File: src/rtl/fifo_wr_arbiter.sv
`default_nettype none
// ============================================================================
// Module   : fifo_wr_arbiter
// Brief    : Round-robin write arbiter sharing one synchronous FIFO write port
//            among NUM_REQ requesters, with full/almostfull throttling and
//            sticky wr_ack / overflow error detection.
// Revision : 1.0 - initial release
// ============================================================================
module fifo_wr_arbiter #(
    parameter int NUM_REQ    = 4,
    parameter int FIFO_WIDTH = 16
) (
    input  logic                          clk,
    input  logic                          rst,
    input  logic [NUM_REQ-1:0]            req,
    input  logic [NUM_REQ*FIFO_WIDTH-1:0] req_data,
    output logic [NUM_REQ-1:0]            gnt,
    output logic                          fifo_wr_en,
    output logic [FIFO_WIDTH-1:0]         fifo_data_in,
    input  logic                          fifo_full,
    input  logic                          fifo_almostfull,
    input  logic                          fifo_wr_ack,
    input  logic                          fifo_overflow,
    output logic [$clog2(NUM_REQ)-1:0]    owner,
    output logic [15:0]                   grant_cnt,
    output logic                          throttled,
    output logic                          ovf_err,
    output logic                          ack_err
);

    localparam int PTR_W = $clog2(NUM_REQ);

    typedef enum logic [1:0] {
        ST_IDLE   = 2'd0,
        ST_ACTIVE = 2'd1,
        ST_HOLD   = 2'd2
    } state_t;

    state_t                 r_state;
    state_t                 w_state_nxt;
    logic [PTR_W-1:0]       r_ptr;
    logic                   r_prev_wr;
    logic                   w_can_issue;
    logic                   w_found;
    logic                   w_xfer;
    logic [PTR_W-1:0]       w_sel;
    logic [PTR_W-1:0]       w_cand;
    logic [FIFO_WIDTH-1:0]  w_sel_data;

    // A write already on the port may take the last free slot, so nothing
    // is issued behind it while almostfull.
    assign w_can_issue = !fifo_full && !(fifo_almostfull && fifo_wr_en);
    assign w_xfer      = w_found && w_can_issue && !rst;
    assign throttled   = (r_state == ST_HOLD);

    always_comb begin
        w_sel   = '0;
        w_found = 1'b0;
        w_cand  = '0;
        for (int k = 0; k < NUM_REQ; k++) begin
            w_cand = PTR_W'((int'(r_ptr) + k) % NUM_REQ);
            if (!w_found && req[w_cand]) begin
                w_found = 1'b1;
                w_sel   = w_cand;
            end
        end
    end

    always_comb begin
        gnt = '0;
        if (w_xfer) begin
            gnt[w_sel] = 1'b1;
        end
    end

    assign w_sel_data = req_data[int'(w_sel)*FIFO_WIDTH +: FIFO_WIDTH];

    always_comb begin
        w_state_nxt = ST_IDLE;
        if (req != '0) begin
            w_state_nxt = w_can_issue ? ST_ACTIVE : ST_HOLD;
        end
    end

    always_ff @(posedge clk) begin
        // Tracks the port even through reset so a write in flight at reset
        // is not later reported as a spurious ack.
        r_prev_wr <= fifo_wr_en;
        if (rst) begin
            r_state      <= ST_IDLE;
            r_ptr        <= '0;
            owner        <= '0;
            grant_cnt    <= '0;
            fifo_wr_en   <= 1'b0;
            fifo_data_in <= '0;
            ovf_err      <= 1'b0;
            ack_err      <= 1'b0;
        end else begin
            r_state    <= w_state_nxt;
            fifo_wr_en <= w_xfer;
            if (r_prev_wr != fifo_wr_ack) begin
                ack_err <= 1'b1;
            end
            if (fifo_overflow) begin
                ovf_err <= 1'b1;
            end
            if (w_xfer) begin
                fifo_data_in <= w_sel_data;
                owner        <= w_sel;
                grant_cnt    <= grant_cnt + 16'd1;
                r_ptr        <= (w_sel == PTR_W'(NUM_REQ - 1)) ? '0 : w_sel + 1'b1;
            end
        end
    end

endmodule
`default_nettype wire

File: config.mk
export PLATFORM = asap7
export DESIGN_NAME = fifo_wr_arbiter
export DESIGN_NICKNAME = d
export VERILOG_FILES = /design/src/rtl/fifo_wr_arbiter.sv
export SDC_FILE = /design/constraint.sdc
export NUM_CORES = 1
export LEC_CHECK = 0
export BUFFER_PORTS_ARGS = -buffer_cell BUFx3_ASAP7_75t_R
export CAP_MARGIN = 0
export CORE_UTILIZATION = 50
export CORNER = BC
export CTS_CLUSTER_SIZE = 16
export DETAILED_ROUTE_END_ITERATION = 8
export PLACE_DENSITY = 0.8
export SLEW_MARGIN = 15
export SYNTH_ARGS = -nofsm -noshare
export SYNTH_HDL_FRONTEND = slang
export SYNTH_SLANG_ARGS = --single-unit
File: constraint.sdc
# times in ps, capacitances in fF
create_clock -name clk -period 270 [get_ports clk]
set_input_delay 27 -clock clk [delete_from_list [all_inputs] [get_ports clk]]
set_output_delay 27 -clock clk [all_outputs]
set_load 1 [all_outputs]
==> flow_summary.yaml <==
status:
  outcome: "completed"
logic_synthesis:
  synth-main-ff-cell: "DFFHQNx1"
  ys_ff_latch: 42
  synth_area_leader_cell: "DFFHQNx1"
  yosysSeqAreaShare: 0.3380
  syn_nets: 374
  yosys_warnings: 1
  synth_cells: 300
  postSynth.asyncResetShare: 0
  yosys-top-cells-area: "DFFHQNx1 (34%), OA211x2 (11%), AO21x1 (8.5%)"
  netlist.area_leader.share: 0.3380
  synth.distinct_cells: 27
  synth.most_common_cell: "INVx1"
  synth_top_cells_by_count: "INVx1 (46), DFFHQNx1 (42), AO21x1 (35), OA211x2 (35), AND3x1 (27)"
  postSynthAreaPerCell_um2: 0.1208
  syn-cell-area_um2: 36.23
routing:
  via_per_inst: 6.912
  vias: 3235
  drtPass1Iterations: 4
  first_iter_violations: 138
  wirelength_um: 857
  wl_per_cell_um: 1.831
  drc_errors: 0
  drtAntennaViolNets: 0
die:
  start_util: 0.5106
  dieArea_um2: 110.5
  die_w_um: 10.51
  core-area_um2: 70.96
  num_rows: 31
  ioPinCount: 116
  die_h_um: 10.51
power_and_ir_drop:
  power_mw: 0.6438
  p_int_mw: 0.4538
  p_per_area_nw_per_um2: 13470
  leakage_nw: 29.84
  comb_power_share: 0.362
  p_switching_mw: 0.1900
  power_frac_clock: 0.213
  p_seq_frac: 0.425
  peakVddDrop_uv: 3587
  power_switching_share: 0.2951
critical_path:
  worst_setup_path_end_kind: "output port"
  r2r_cells: 6
  reg2reg_setup_slack_ps: 55
  cp_slowest_cell: "DFFHQNx1"
  cp_data_arrival_time_ps: 224
  rr_startpoint: "r_ptr[1]"
  startpoint_type: "flip-flop"
  r2r_end: "fifo_data_in[7]"
  worstSetupPathType: "flip-flop to output port"
  crit_top_cell: "INVx1"
  critPathCapture: "gnt[0]"
  cp.required_ps: 243
  critPathLaunch: "r_ptr[1]"
  cpPeakStageDelay_ps: 57
  crit_chain: "INVx1 > AOI221x1 > OA21x2 > OR3x1 > INVx1 > BUFx3"
  cp_max_fo: 18
timing:
  clock.fmax_ghz: 3.981
  hold_viol: 0
  rsz0062_at_grt: "no"
  worst_pin_slew_ps: 81.50
  period_share: 0.9303
  slew_headroom: 0.7453
  min_period_ps: 251.2
  finClkSkew_ps: 5.371
  fin_tns_setup_ps: 0
  setup_violations: 0
  drv_slew: 0
layout:
  multi_input_area_um2: 20.12
  final_cells: 468
  fillCellCount: 417
  drive_gt1_frac: 0.4852
  nNetsFinal: 479
  diodes: 0
  area_growth_pct: 31.95
  design_area_um2: 47.81
  regArea_um2: 12.25
placed_design:
  dp_hpwl_um: 669.6
  gp_congestion: 0.5273
  placedCellCount: 457
  dpl_cell_area_um2: 46.79
  port_buffers: 115
clock_network:
  clk_pin_slew_worst_paths_ps: 30
  clock-sinks: 42
  cts-buffers-inserted: 5
  clock_latency_ps: 41
  cts_tree: "built"
  htree_levels: 2
  postCtsSetupRepairBufs: 0
  cts_root_buffer: "BUFx2"
  clk_path_buf_depth: 2
grt:
  grt_pass1_wl_um: 1309
  grt-ovfl-total: 0
  grt_pass1_vias: 3024
  grt_start_max_net_pins: 36
  grt_usage: 0.09154
hold_path:
  hold_depth: 3
  worstHoldPathType: "input port to flip-flop"
run:
  maxCapViolCount: 0
[flip-flops by register name, indices dropped and copies added (netlist names)]
signal,count
r_prev_wr,1
r_ptr,2
grant_cnt,16
fifo_data_in,16
owner,2
r_state,2
ovf_err,1
fifo_wr_en,1
ack_err,1
[per-stage QoR]
step                      utilization  hold WS [ps]  worst slack (ps)
after floorplan                     -         22.26             65.61
after global placement         0.6593         31.85             54.24
after detailed placement       0.6593         32.46             51.45
after CTS                      0.6723         5.566             4.435
after global routing           0.6737         3.859             9.540
final                          0.6737         5.406             18.83
[power groups by stage]
stage	Clock (mW)	Combinational, mW	Sequential (mW)
finish	0.137	0.233	0.274
global route	0.144	0.243	0.275
CTS	0.138	0.231	0.274
detailed placement	0	0.230	0.283
global placement	0	0.229	0.283
floorplan	0	0.166	0.279
[metal layers]
metal | wire length (um) | global-route usage
M7 | 0 | 0
M6 | 0 | 0
M5 | 90 | 0.05660
M4 | 97 | 0.04188
M3 | 383 | 0.1670
M2 | 285 | 0.1870
[worst max-delay path, delay by kind of cell, from the launching register on]
family / cells / cell delay [ps]
AO/OA/AOI/OAI: 2 / 61
buffers and inverters: 3 / 37
flip-flops: 1 / 57
AND/OR/NAND/NOR: 1 / 26
[layout by cell type, fill, tap and decap left out, drive strengths merged]
master,netlist,routed
INV,47,48
AND2,10,10
BUF,25,129
OAI21,8,8
OAI22,2,2
AO22,1,1
XNOR2,8,8
AO221,17,17
OR4,8,8
NAND2,9,9
AO21,35,35
AOI221,2,2
AND3,27,27
OR2,4,4
OA21,5,6
AOI211,1,1
OR5,3,3
NOR2,2,2
OA211,35,35
DFFHQN,42,42
OR3,9,9
[cell families after synthesis]
group | count (synthesis) | share of synthesized area
buffers and inverters | 72 | 0.1095
AOI/OAI and AO/OA | 106 | 0.3332
and+or+nand+nor | 72 | 0.1839
DFF | 42 | 0.3380
xor gates and xnor gates | 8 | 0.03541
[how the worst min path moves through the flow]
stage                from   endpoint  slack [ps]
6_report              rst   owner[1]           5
5_1_grt               rst   owner[1]           4
4_1_cts               rst   owner[1]           6
3_5_place_dp   fifo_wr_en  r_prev_wr          32
3_3_place_gp   fifo_wr_en  r_prev_wr          32
2_1_floorplan         rst   owner[1]          22
[final cells by class]
type / instances / share of cell area
multi-input cells: 187 / 0.4209
flip-flops and latches: 42 / 0.2562
repair buffers: 122 / 0.2251
inverters: 47 / 0.04392
well taps: 62 / 0.03782
clock buffers: 7 / 0.01403
clock inverters: 1 / 0.002135
[timing repair]
| item | in CTS | in global routing |
|---|---|---|
| hold endpoints to repair | 2 | 0 |
| gates resized for setup | 0 | 0 |
| hold buffers | 2 | 0 |
| endpoints found under the setup margin | 0 | 1 |
Note: power is estimated with default switching activity, not from simulation.
